## src/rtl/serial_subtractor.sv

```systemverilog
// serial_subtractor: bit-serial unsigned subtractor, LSB first.
// One result bit is produced per clock. The borrow between bits is kept in a register.
// A start/busy/done handshake controls it.
// diff/borrow change only when a subtraction completes or on reset.
module serial_subtractor #(
    parameter int WIDTH = 8
) (
    input  logic             clk,
    input  logic             rst,
    input  logic             start,
    input  logic [WIDTH-1:0] a,
    input  logic [WIDTH-1:0] b,
    output logic             busy,
    output logic             done,
    output logic [WIDTH-1:0] diff,
    output logic             borrow
);

    localparam int CW = (WIDTH > 2) ? $clog2(WIDTH) : 1;

    typedef enum logic [1:0] {
        IDLE = 2'd0,
        RUN  = 2'd1,
        DONE = 2'd2
    } state_t;

    state_t            state_reg, state_next;
    logic [WIDTH-1:0]  a_sh_reg, a_sh_next;
    logic [WIDTH-1:0]  b_sh_reg, b_sh_next;
    logic [WIDTH-1:0]  res_sh_reg, res_sh_next;
    logic              br_reg, br_next;
    logic [CW-1:0]     cnt_reg, cnt_next;
    logic [WIDTH-1:0]  diff_reg, diff_next;
    logic              borrow_reg, borrow_next;

    // Full-subtractor slice on the current LSBs and the borrow that carries to the next bit.
    logic              ai, bi, d_bit, br_calc;
    logic [WIDTH-1:0]  res_shifted;

    assign ai      = a_sh_reg[0];
    assign bi      = b_sh_reg[0];
    assign d_bit   = ai ^ bi ^ br_reg;
    assign br_calc = (~ai & bi) | (~(ai ^ bi) & br_reg);

    // Result register shifted right.
    // The new bit enters at the MSB, so after WIDTH bits the LSB lands at bit 0.
    genvar gi;
    generate
        for (gi = 0; gi < WIDTH - 1; gi++) begin : g_res_shift
            assign res_shifted[gi] = res_sh_reg[gi+1];
        end
    endgenerate
    assign res_shifted[WIDTH-1] = d_bit;

    // Next-state and datapath logic.
    // A start seen in IDLE or DONE loads fresh operands.
    // RUN consumes one bit per cycle.
    always_comb begin
        state_next  = state_reg;
        a_sh_next   = a_sh_reg;
        b_sh_next   = b_sh_reg;
        res_sh_next = res_sh_reg;
        br_next     = br_reg;
        cnt_next    = cnt_reg;
        diff_next   = diff_reg;
        borrow_next = borrow_reg;

        case (state_reg)
            IDLE, DONE: begin
                if (start) begin
                    a_sh_next  = a;
                    b_sh_next  = b;
                    br_next    = 1'b0;
                    cnt_next   = '0;
                    state_next = RUN;
                end else begin
                    state_next = IDLE;
                end
            end
            RUN: begin
                a_sh_next   = a_sh_reg >> 1;
                b_sh_next   = b_sh_reg >> 1;
                res_sh_next = res_shifted;
                br_next     = br_calc;
                cnt_next    = cnt_reg + CW'(1);
                if (cnt_reg == CW'(WIDTH - 1)) begin
                    diff_next   = res_shifted;
                    borrow_next = br_calc;
                    cnt_next    = '0;
                    state_next  = DONE;
                end
            end
            default: begin
                state_next = IDLE;
            end
        endcase
    end

    // State register.
    // Reset discards any partial result and clears the visible outputs.
    always_ff @(posedge clk) begin
        if (rst) begin
            state_reg  <= IDLE;
            a_sh_reg   <= '0;
            b_sh_reg   <= '0;
            res_sh_reg <= '0;
            br_reg     <= 1'b0;
            cnt_reg    <= '0;
            diff_reg   <= '0;
            borrow_reg <= 1'b0;
        end else begin
            state_reg  <= state_next;
            a_sh_reg   <= a_sh_next;
            b_sh_reg   <= b_sh_next;
            res_sh_reg <= res_sh_next;
            br_reg     <= br_next;
            cnt_reg    <= cnt_next;
            diff_reg   <= diff_next;
            borrow_reg <= borrow_next;
        end
    end

    assign busy   = (state_reg == RUN);
    assign done   = (state_reg == DONE);
    assign diff   = diff_reg;
    assign borrow = borrow_reg;

endmodule

```

## config.mk

```make
export PLATFORM = ihp-sg13g2
export DESIGN_NAME = serial_subtractor
export DESIGN_NICKNAME = d
export VERILOG_FILES = /design/src/rtl/serial_subtractor.sv
export SDC_FILE = /design/constraint.sdc
export NUM_CORES = 1
export LEC_CHECK = 0
export BUFFER_PORTS_ARGS = -buffer_cell sg13g2_buf_4
export CAP_MARGIN = 20
export CORE_MARGIN = 17
export CORE_UTILIZATION = 30
export DETAILED_ROUTE_END_ITERATION = 10
export PLACE_DENSITY = 0.46
export SETUP_SLACK_MARGIN = 0.05
export SLEW_MARGIN = 5
export SYNTH_ARGS = -nofsm -noshare
export SYNTH_HDL_FRONTEND = slang
export SYNTH_SLANG_ARGS = --single-unit
```

## constraint.sdc

```tcl
create_clock -name clk -period 1.69 [get_ports clk]
set_clock_uncertainty 0.1 [all_clocks]
set_input_delay 0.169 -clock clk [delete_from_list [all_inputs] [get_ports clk]]
set_output_delay 0.169 -clock clk [all_outputs]
set_load 0.02 [all_outputs]
```

## Word-level counts from Yosys, hierarchy flattened

Index checks and enable logic that the tools add are counted.

- Register bits after elaboration: 39
- Input port bits: 19
- Output and inout bits: 11

- $add $sub $neg: 1
- Eq/ne operators: 5
- Multiplexer cells: 12
- Bitwise gates (word level): 7
- Reduce and logical (&&, ||, !) cells: 5

Operator list:

| operator | count |
|---|---|
| 8-bit one-hot mux with 2 select lines | 2 |
| 8-bit 2-to-1 mux | 2 |
| 3-bit 2-to-1 mux | 2 |
| 3-bit one-hot mux with 2 select lines | 1 |
| 2-bit one-hot mux with 2 select lines | 1 |
| 2-bit AND reduction | 2 |
| 3-bit by 1-bit adder with 3-bit output (second input constant) | 1 |
| 3-bit == test (second input constant) | 1 |
| 1-bit bitwise AND | 2 |
| 2-bit by 1-bit == test with 1-bit output (second input constant) | 1 |
| 2-bit == test (second input constant) | 1 |
| 2-bit zero test | 1 |
| 1-bit 2-to-1 mux | 2 |
| 2-bit 2-to-1 mux | 1 |
| 2-bit by 1-bit inequality test with 1-bit output (second input constant) | 1 |
| 2-bit inequality test (second input constant) | 1 |
| 1-bit NOT | 2 |
| 1-bit one-hot mux with 2 select lines | 1 |
| 2-bit nonzero test | 1 |
| 2-bit OR reduction | 1 |
| 1-bit XOR | 2 |
| 1-bit OR | 1 |

## Logic depth before layout (Yosys ltp)

Gate-level depths: netlist of the first run.

- Word-level depth: 5
- Mapped depth: 6

## Worst setup path after synthesis of the first run

Ideal clock, no wire load.

- Kind: input to register
- Start: in start
- End: reg a_sh_reg[1]
- Arrival time: 689 ps
- Data required time: 1462 ps
- Slack: 773 ps
- Stages: 6
- Buffers on the path: 2
- Cells stage by stage: nor2b_2 buf_8 buf_16 mux2_1 nor2_1 nor3_2

- Word-level cells in the longest chain between the ends: 2

Ends and longest elaborated chain:

| what | line | text |
|---|---|---|
| start: declaration | 10 | `input logic start,` |
| 2-bit inequality test (no line) | -- |  |
| 2-bit AND reduction (no line) | -- |  |
| end signal: assignment | 113 | `a_sh_reg <= a_sh_next;` |
| end: declaration | 28 | `logic [WIDTH-1:0] a_sh_reg, a_sh_next;` |

Every way passes these cells.
A chain may end at the register's enable or synchronous reset.

## Worst setup path after layout of the first run

- Start: reg state_reg[0]
- End: out busy

- Word-level cells in the longest chain between the ends: 1

Ends and longest elaborated chain:

| what | line | text |
|---|---|---|
| start: declaration | 27 | `state_t state_reg, state_next;` |
| start signal: assignment | 112 | `state_reg <= state_next;` |
| 2-bit by 1-bit == test with 1-bit output | 123 | `assign busy = (state_reg == RUN);` |
| end: declaration | 13 | `output logic busy,` |

Every way passes these cells.

==> impl_metrics.csv, run 1 <==
group,metric,value,unit
outcome,status,"finished clean",
logic_synthesis,syn_inst,187,
final_layout,area_delta_synth_final,22.7,%
sta,drv_fanout,0,
place,gp_congestion,0.455,
sta,hold_viol_final,0,
power,peakVddDrop,5.24,mV
cts,cts_buffers,9,
sta,period_share,75.4,%
cts,insertion_delay,0.22,ns
critical_path,critPathLaunch,"state_reg[0]$_SDFFE_PP0P_",
sta,slew_headroom,91.3,%
global_routing,grt_pass1_vias,1501,
final_layout,fillers,706,
global_routing,antenna_found_initial,0,
final_layout,drive_gt1_share,20.3,%
logic_synthesis,synth_xor_xnor_area_share,1.27,%
power,power.density,444,nW/µm²
cts,clkTransAtPathRegs,0.04,ns
sta,fin_crit,1.27,ns
critical_path,r2r_start,"state_reg[1]$_SDFFE_PP0P_",
route,wl_metal2,2860,µm
floorplan,rows,27,
floorplan,die_h,141,µm
logic_synthesis,synth_compound_area_share,6.94,%
floorplan,start_util,31.6,%
global_routing,grt_usage,4.12,%
route,ant_nets,0,
route,avgViaCountPerCell,5.03,
floorplan,coreArea,10800,µm²
logic_synthesis,yosysUniqueCellTypes,26,
final_layout,fin_nets,290,
route,drtIter0Drc,77,
route,drt_first_pass_iters,3,
sta,rsz0062_at_grt,"false",
cts,post-cts-setup-buffers,0,
floorplan,die_w,141,µm
critical_path,critPathKind,"flop to output pin",
route,detail_route.wl_per_cell,20.3,µm
sta,worst_slew_pin_slew,0.218,ns
logic_synthesis,synth_ff_type,"dfrbpq_1",
route,drc,0,
logic_synthesis,synthSimpleGateAreaFrac,23.4,%
floorplan,die_area,19800,µm²
global_routing,grt-ovfl-total,0,
route,vias,1364,
sta,slew_viol_final,0,
critical_path,r2r_cells,6,
logic_synthesis,syn_avg_cell_area,18.3,µm²
logic_synthesis,ys_seq_area_share,54.4,%
place,dp_hpwl,4240,µm
sta,setup_viol,0,
min_path,min_path_type,"input pin to flop",
sta,timing.fmax,0.785,GHz
sta,whs,0.0384,ns
floorplan,pin_count,30,
logic_synthesis,muxShareOfSynthArea,7.42,%
critical_path,cp-start-kind,"flop",
logic_synthesis,ys_ff_latch,38,
logic_synthesis,synth_comb_area_leader,"simple AND/OR/NAND/NOR gates",
route,drt_wl_total,5510,µm
cts,cts_tree,"done",
cts,clockBufferDepth,2,
critical_path,r2r_end,"b_sh_reg[4]$_SDFFE_PP0P_",
job,max_cap_violations,0,
global_routing,grt_pass1_wl,8960,µm
critical_path,arrival,1.00,ns
cts,cts_resized,0,
logic_synthesis,synth_warnings,1,
sta,tns,0,ns
global_routing,grt_max_degree,9,
power,leakage,429,nW
cts,cts-root-buf,"buf_4",
logic_synthesis,syn_area,3420,µm²
cts,numClockSinks,38,
critical_path,endpoint_kind,"output pin",
route,dr_wl_metal4,6,µm
power,power,0.00187,W
route,metal3_length,2650,µm
final_layout,diodes,0,
critical_path,critPathCapture,"busy",
critical_path,path_max_fanout,8,
critical_path,reg2reg_slack,0.48,ns
critical_path,cp.required,1.42,ns
cts,htreeDepth,3,
floorplan,well_tap_count,0,
place,io_buffers,29,
-- placed cells by master, fill, tap and decap left out --
master,synthesis,routed
inv_8,1,1
nand2_1,33,33
inv_1,0,2
a21oi_1,19,19
dlygate4sd3_1,0,1
buf_1,4,17
o21ai_1,1,1
nor2_1,32,32
nand2b_2,1,1
xnor2_1,3,3
nor3_1,7,7
nand3b_1,1,1
nor2_2,6,6
tiehi,1,38
a22oi_1,4,4
nor2b_2,1,1
nand2b_1,1,1
nor2b_1,2,2
nand3_1,1,1
or2_1,1,1
a21o_1,1,1
nor3_2,7,7
mux2_1,14,14
buf_4,1,38
buf_2,2,1
dfrbpq_1,38,38
-- power by group --
group,switching [W],internal [W]
Combinational,0.0000886,0.0000845
Clock,0.000208,0.000199
Sequential,0.0000184,0.00127
-- what timing repair did --
action | 4_1_cts | 5_1_grt
hold buffers | 1 | 0
setup endpoints to repair | 0 | 0
hold endpoints to repair | 2 | 0
-- per-stage QoR --
step,cell area [µm²],setup WS (ns),util [%],cells
floorplan,3690,0.773,-,224
global placement,4040,0.494,37.4,259
detailed placement,4040,0.462,37.4,259
CTS,4200,0.391,38.8,271
global route,4200,0.314,38.8,271
finish,4200,0.416,38.8,271
-- per-layer routing --
metal	share of wire, %	global-route usage [%]	vias to the layer above
Metal5	0	0	-
Metal2	52	9.37	586
Metal4	0.11	0	0
Metal1	-	-	776
Metal3	48	7.30	2
-- how the worst min path moves through the flow --
stage	startpoint	end	slack, ns	cells after the start
after floorplan	res_sh_reg[1]$_SDFFE_PP0P_	diff[0]$_SDFFE_PP0P_	0.17	2
after global placement	res_sh_reg[1]$_SDFFE_PP0P_	res_sh_reg[1]$_SDFFE_PP0P_	0.19	2
after detailed placement	res_sh_reg[1]$_SDFFE_PP0P_	diff[0]$_SDFFE_PP0P_	0.19	2
after CTS	b[7]	b_sh_reg[7]$_SDFFE_PP0P_	0.02	3
after global routing	b[7]	b_sh_reg[7]$_SDFFE_PP0P_	0.02	3
final	b[7]	b_sh_reg[7]$_SDFFE_PP0P_	0.04	3
-- worst max-delay path: stages (launching register included) --
cell and delay (ns):
dfrbpq_1 0.21, nand2b_2 0.15, inv_8 0.06, buf_1 0.19
buf_4 0.17
-- synthesized netlist by cell type, types with 2 or more instances --
cell type	n	area, µm²
dfrbpq_1	38	1860
nor3_1	7	63.5
nor3_2	7	114
a21oi_1	19	172
a22oi_1	4	43.4
nand2_1	33	240
buf_8	4	94.3
nor2_1	32	232
nor2b_1	2	18.1
mux2_1	14	254
nor2_2	6	65.3
xnor2_1	3	43.5
buf_1	4	29.0
buf_2	2	18.1
-- cells by family after synthesis --
kind of cell	count (synthesis)
AND/OR/NAND/NOR	93
flip-flops	38
AO/OA/AOI/OAI	25
buffers and inverters	13
multiplexers	14
other	1
XOR/XNOR	3
-- cell type report --
class	count	area [µm²]	share of cell area [%]
timing repair buffer	48	570	13.6
multi-input combinational	135	1340	31.8
sequential	38	1860	44.3
tie	38	276	6.56
clock buffer	9	131	3.11
clock inverter	2	10.9	0.259
inverter	1	18.1	0.432
Note: power is estimated with default switching activity, not from simulation.
==> inputs of run 2 (changes only) <==
- ABC_AREA: not set -> 1
- PLACE_DENSITY: 0.46 -> 0.48
- clock period: 1.69 -> 1.1 ns (I/O delays scaled with it)
==> run 2 against run 1 <==
Clock-buffer cell count unchanged. Critical path type is now flop to flop. Via count rose by 9.5%. Critical path depth is 4 higher. Synthesized cell count up 9.1%. Final cell count grew 11%. Highest routed layer unchanged. Final area up 6.7%. Largest power group unchanged.
==> impl_metrics.csv, run 2 <==
group,metric,value,unit
outcome,status,"finished clean",
sta,tns,0,ns
cts,insertion_delay,0.23,ns
sta,setup_viol,0,
cts,cts_tree,"done",
sta,drv_fanout,0,
cts,cts-root-buf,"buf_4",
floorplan,coreArea,10700,µm²
logic_synthesis,ys_seq_area_share,55.8,%
logic_synthesis,yosysMostFrequentCell,"dfrbpq_1",
cts,cts_buffers,9,
cts,clkTransAtPathRegs,0.04,ns
critical_path,cp-start-kind,"flop",
route,vias,1494,
logic_synthesis,syn_avg_cell_area,16.4,µm²
power,leakage,408,nW
critical_path,endpoint_kind,"flop",
floorplan,pin_count,30,
cts,numClockSinks,38,
logic_synthesis,ys_ff_latch,38,
route,detail_route.wl_per_cell,19.9,µm
critical_path,arrival,1.00,ns
critical_path,critPathKind,"flop to flop",
floorplan,die_w,139,µm
cts,htreeDepth,3,
logic_synthesis,syn_area,3340,µm²
cts,clockBufferDepth,2,
floorplan,die_h,139,µm
logic_synthesis,yosysUniqueCellTypes,22,
route,avgViaCountPerCell,4.95,
power,power.density,658,nW/µm²
global_routing,grt_usage,4.66,%
critical_path,path_max_fanout,5,
sta,slew_viol_final,0,
floorplan,rows,27,
final_layout,area_delta_synth_final,34.3,%
global_routing,grt_max_degree,9,
sta,timing.fmax,1.01,GHz
logic_synthesis,syn_inst,204,
logic_synthesis,synthTopCellsByArea,"dfrbpq_1 56%, o21ai_1 6.5%, nand2_1 6.1%",
min_path,min_path_type,"input pin to flop",
route,drt_wl_total,6020,µm
logic_synthesis,netlist.area_leader.share,55.8,%
final_layout,fin_nets,321,
sta,worst_slew_pin_slew,0.204,ns
route,wl_metal2,3260,µm
global_routing,grt_pass1_wl,9970,µm
place,dp_hpwl,4530,µm
floorplan,die_area,19500,µm²
critical_path,cp.required,1.11,ns
route,drtIter0Drc,74,
place,dp_slack,0.0941,ns
final_layout,fillers,700,
critical_path,r2r_cells,8,
place,gp_congestion,0.452,
sta,fin_crit,0.990,ns
route,ant_nets,0,
floorplan,start_util,31.1,%
sta,rsz0062_at_grt,"true",
sta,slew_headroom,91.8,%
route,drt_first_pass_iters,4,
global_routing,grt-ovfl-total,0,
final_layout,stdcell_count,302,
global_routing,antenna_found_initial,0,
route,metal3_length,2740,µm
place,placedCellCount,281,
route,drc,0,
sta,fin_ws,0.110,ns
logic_synthesis,synth_warnings,1,
route,dr_wl_metal4,21,µm
final_layout,drive_gt1_share,27.2,%
final_layout,diodes,0,
place,io_buffers,29,
floorplan,well_tap_count,0,
logic_synthesis,yosys-top-cells-count,"38 x dfrbpq_1, 28 x nand2_1, 24 x o21ai_1",
logic_synthesis,synth_ff_type,"dfrbpq_1",
min_path,min_path_cells,3,
logic_synthesis,synth_top_area_cell,"dfrbpq_1",
sta,period_share,90.0,%
power,peakVddDrop,3.14,mV
job,max_cap_violations,0,
global_routing,grt_pass1_vias,1687,
sta,hold_viol_final,0,
final_layout,layout_common_cells,"38 x tiehi, 38 x buf_4, 37 x dfrbpq_1",
[run 2: cell types whose count changed in the layout (fill, tap and decap cells not counted), moves of 5 or more]
| cell | delta |
|---|---|
| o21ai_1 | +23 |
| mux2_1 | -14 |
| inv_1 | +13 |
| buf_2 | +10 |
| nor2_1 | -9 |
| nor3_1 | +9 |
| nand2_1 | -8 |
| a21oi_1 | -7 |
| buf_1 | -7 |
| buf_8 | +7 |
| nand3_1 | +6 |
| nor3_2 | +6 |
| nand2_2 | +5 |
[run 2: kinds of logic after synthesis]
| logic type | after synthesis | synth area share [%] |
|---|---|---|
| flops | 38 | 55.8 |
| other cells | 1 | 0.217 |
| compound gates | 39 | 10.8 |
| buf+inv | 27 | 6.79 |
| simple gates | 99 | 26.4 |
[run 2: critical path: stages, from the launching register on]
cell,delay (ns)
dfrbpq_2,0.19
inv_2,0.03
nor2_2,0.04
buf_2,0.09
nor2_2,0.09
buf_1,0.15
nand2_1,0.07
nor2b_1,0.08
nor2b_1,0.04
[run 2: power breakdown]
part	internal [W]	switching (W)
Clock	0.000305	0.000320
Combinational	0.000151	0.000164
Sequential	0.00197	0.0000355
Total	0.00243	0.000520
[run 2: final timing paths]
path	start	slack (ns)	to
max	state_reg[0]$_SDFFE_PP0P_	0.11	br_reg$_SDFFE_PP0P_
min	b[6]	0.02	b_sh_reg[6]$_SDFFE_PP0P_
max reg2reg	state_reg[0]$_SDFFE_PP0P_	0.11	br_reg$_SDFFE_PP0P_
min reg2reg	res_sh_reg[1]$_SDFFE_PP0P_	0.19	res_sh_reg[1]$_SDFFE_PP0P_
[run 2: final cells by class]
cell class / count / area (µm²) / area share (%)
repair buffers: 61 / 824 / 18.4
tie cells: 38 / 276 / 6.15
clock buffers: 9 / 131 / 2.91
flip-flops and latches: 38 / 1860 / 41.6
clock inverters: 2 / 10.9 / 0.243
multi-input cells: 138 / 1280 / 28.6
inverters: 16 / 96.2 / 2.14
[run 2: layer usage]
layer   track usage, %  up-vias  part of all wire [%]
Metal1               -      867                     -
Metal2            11.2      625                    54
Metal3            7.78        2                    46
Metal4               0        0                  0.35
Metal5               0        -                     0
[run 2: timing repair]
item	in CTS	in global routing
endpoints found under the hold margin	5	0
setup buffers	4	2
setup endpoints to repair	1	26
pin swaps	3	4
resized for setup	2	14
hold buffers	4	0
[run 2: per-stage QoR]
stage	instance area, µm²	power [W]	hold WS, ns	utilization, %
6_report	4480	0.00295	0.0240	41.8
5_1_grt	4480	0.00309	0.00436	41.8
4_1_cts	4370	0.00296	0.0196	40.8
3_5_place_dp	4130	0.00231	0.182	38.5
3_3_place_gp	4130	0.00231	0.182	38.5
2_1_floorplan	3610	0.00221	0.0627	-
==> inputs of run 3 (changes only) <==
- REMOVE_ABC_BUFFERS: not set -> 1
==> run 3 against run 2 <==
Combinational power fell by 4%. Non-clock buffer count fell by 6. Clock power rose by 0.6%. Largest power group unchanged.
==> impl_metrics.csv, run 3 (synthesis results as in run 2) <==
group,metric,value,unit
critical_path,path_max_fanout,6,
sta,rsz0062_at_grt,"false",
power,peakVddDrop,6.67,mV
cts,numClockSinks,38,
critical_path,endpoint_kind,"flop",
cts,clockBufferDepth,2,
min_path,min_path_type,"input pin to flop",
final_layout,utilization,40.9,%
sta,worst_slew_pin_slew,0.164,ns
floorplan,pin_count,30,
power,leakage,414,nW
final_layout,drive_gt1_share,23.3,%
outcome,status,"finished clean",
critical_path,cp.required,1.11,ns
floorplan,die_w,139,µm
final_layout,fin_nets,315,
critical_path,critPathMaxStageDelay,0.19,ns
final_layout,stdcell_area,4380,µm²
sta,period_share,89.9,%
power,power.density,671,nW/µm²
power,power,0.00294,W
critical_path,slowest_stage,"dfrbpq_2",
cts,cts_buffers,9,
final_layout,seq_area,1860,µm²
route,ant_nets,0,
sta,slew_headroom,93.4,%
sta,slew_viol_final,0,
floorplan,well_tap_count,0,
global_routing,grt_usage,4.47,%
route,avgViaCountPerCell,4.94,
critical_path,cp_top_family,"buffers and inverters",
final_layout,fillers,706,
final_layout,area_delta_synth_final,31.3,%
place,dpl-instance-area,4100,µm²
floorplan,start_util,31.1,%
sta,hold_viol_final,0,
global_routing,grt_pass1_wl,9660,µm
cts,htreeDepth,3,
final_layout,final_common_cell,"buf_4",
cts,insertion_delay,0.22,ns
cts,cts_tree,"done",
cts,clkTransAtPathRegs,0.04,ns
sta,setup_viol,0,
critical_path,crit_chain,"buf_4 -> nor2_2 -> inv_2 -> buf_1 -> nor3_1 -> nor3_2",
critical_path,crit_buf_inv,3,
route,drtIter0Drc,64,
route,drc,0,
critical_path,arrival,1.00,ns
place,io_buffers,29,
route,vias,1463,
critical_path,cp-start-kind,"flop",
final_layout,diodes,0,
critical_path,critPathKind,"flop to flop",
global_routing,grt_pass1_vias,1628,
final_layout,layout_common_cells,"40 x buf_4, 38 x tiehi, 37 x dfrbpq_1",
job,max_cap_violations,0,
floorplan,die_area,19500,µm²
floorplan,rows,27,
final_layout,multi_input_area,1260,µm²
route,drt_wl_total,5860,µm
route,detail_route.wl_per_cell,19.8,µm
global_routing,antenna_found_initial,0,
sta,timing.fmax,1.01,GHz
floorplan,coreArea,10700,µm²
floorplan,die_h,139,µm
place,dp_hpwl,4360,µm
sta,fin_crit,0.989,ns
route,drt_first_pass_iters,2,
cts,cts-root-buf,"buf_4",
place,gp_congestion,0.466,
sta,drv_fanout,0,
global_routing,grt_max_degree,9,
global_routing,grt-ovfl-total,0,
run 3: worst paths after layout:
path              slack [ns]                    endpoint  cells after the start                  startpoint
setup reg to reg        0.11    a_sh_reg[0]$_SDFFE_PP0P_                      6   state_reg[0]$_SDFFE_PP0P_
hold reg to reg         0.19  res_sh_reg[1]$_SDFFE_PP0P_                      2  res_sh_reg[1]$_SDFFE_PP0P_
setup / recovery        0.11    a_sh_reg[0]$_SDFFE_PP0P_                      6   state_reg[0]$_SDFFE_PP0P_
hold / removal          0.01    b_sh_reg[0]$_SDFFE_PP0P_                      3                        b[0]
run 3: cell type report:
class	count	share of cell area [%]
Clock buffer	9	2.98
Tie cell	38	6.29
Inverter	16	2.15
Multi-Input combinational cell	138	28.8
Clock inverter	2	0.248
Sequential cell	38	42.5
Timing Repair Buffer	55	17.1
run 3: power by group:
| group | total (W) | internal [W] | switching (W) |
|---|---|---|---|
| registers | 0.00201 | 0.00197 | 0.0000340 |
| clock network | 0.000630 | 0.000305 | 0.000324 |
| logic | 0.000303 | 0.000143 | 0.000160 |
run 3: what timing repair did:
item | in CTS | in global routing
gates resized for setup | 2 | 8
hold endpoints to repair | 5 | 0
cloned | 0 | 0
setup buffers | 0 | 2
setup endpoints to repair | 9 | 24
pin swaps | 0 | 1
hold buffers | 4 | 0
run 3: through the flow:
step | std cells | setup TNS (ns) | worst slack, ns | hold slack [ns]
final | 296 | 0 | 0.111 | 0.0104
after global routing | 296 | 0 | 0.0439 | 0.00933
after CTS | 294 | 0 | 0.0533 | 0.0183
after detailed placement | 279 | 0 | 0.0136 | 0.179
after global placement | 279 | 0 | 0.0565 | 0.177
after floorplan | 230 | -1.14 | -0.104 | 0.0627
run 3: worst register-to-register path: stages (launching register included):
cell,delay [ns]
dfrbpq_2,0.19
buf_4,0.08
nor2_2,0.11
inv_2,0.09
buf_1,0.12
nor3_1,0.13
nor3_2,0.06
run 3: metal layers:
metal	up-vias	share of wire, %	global-route usage, %	wire length (µm)
Metal1	849	-	-	-
Metal2	610	56	11.3	3270
Metal3	4	44	7.11	2580
Metal4	0	0.10	0	6
Metal5	-	0	0	0
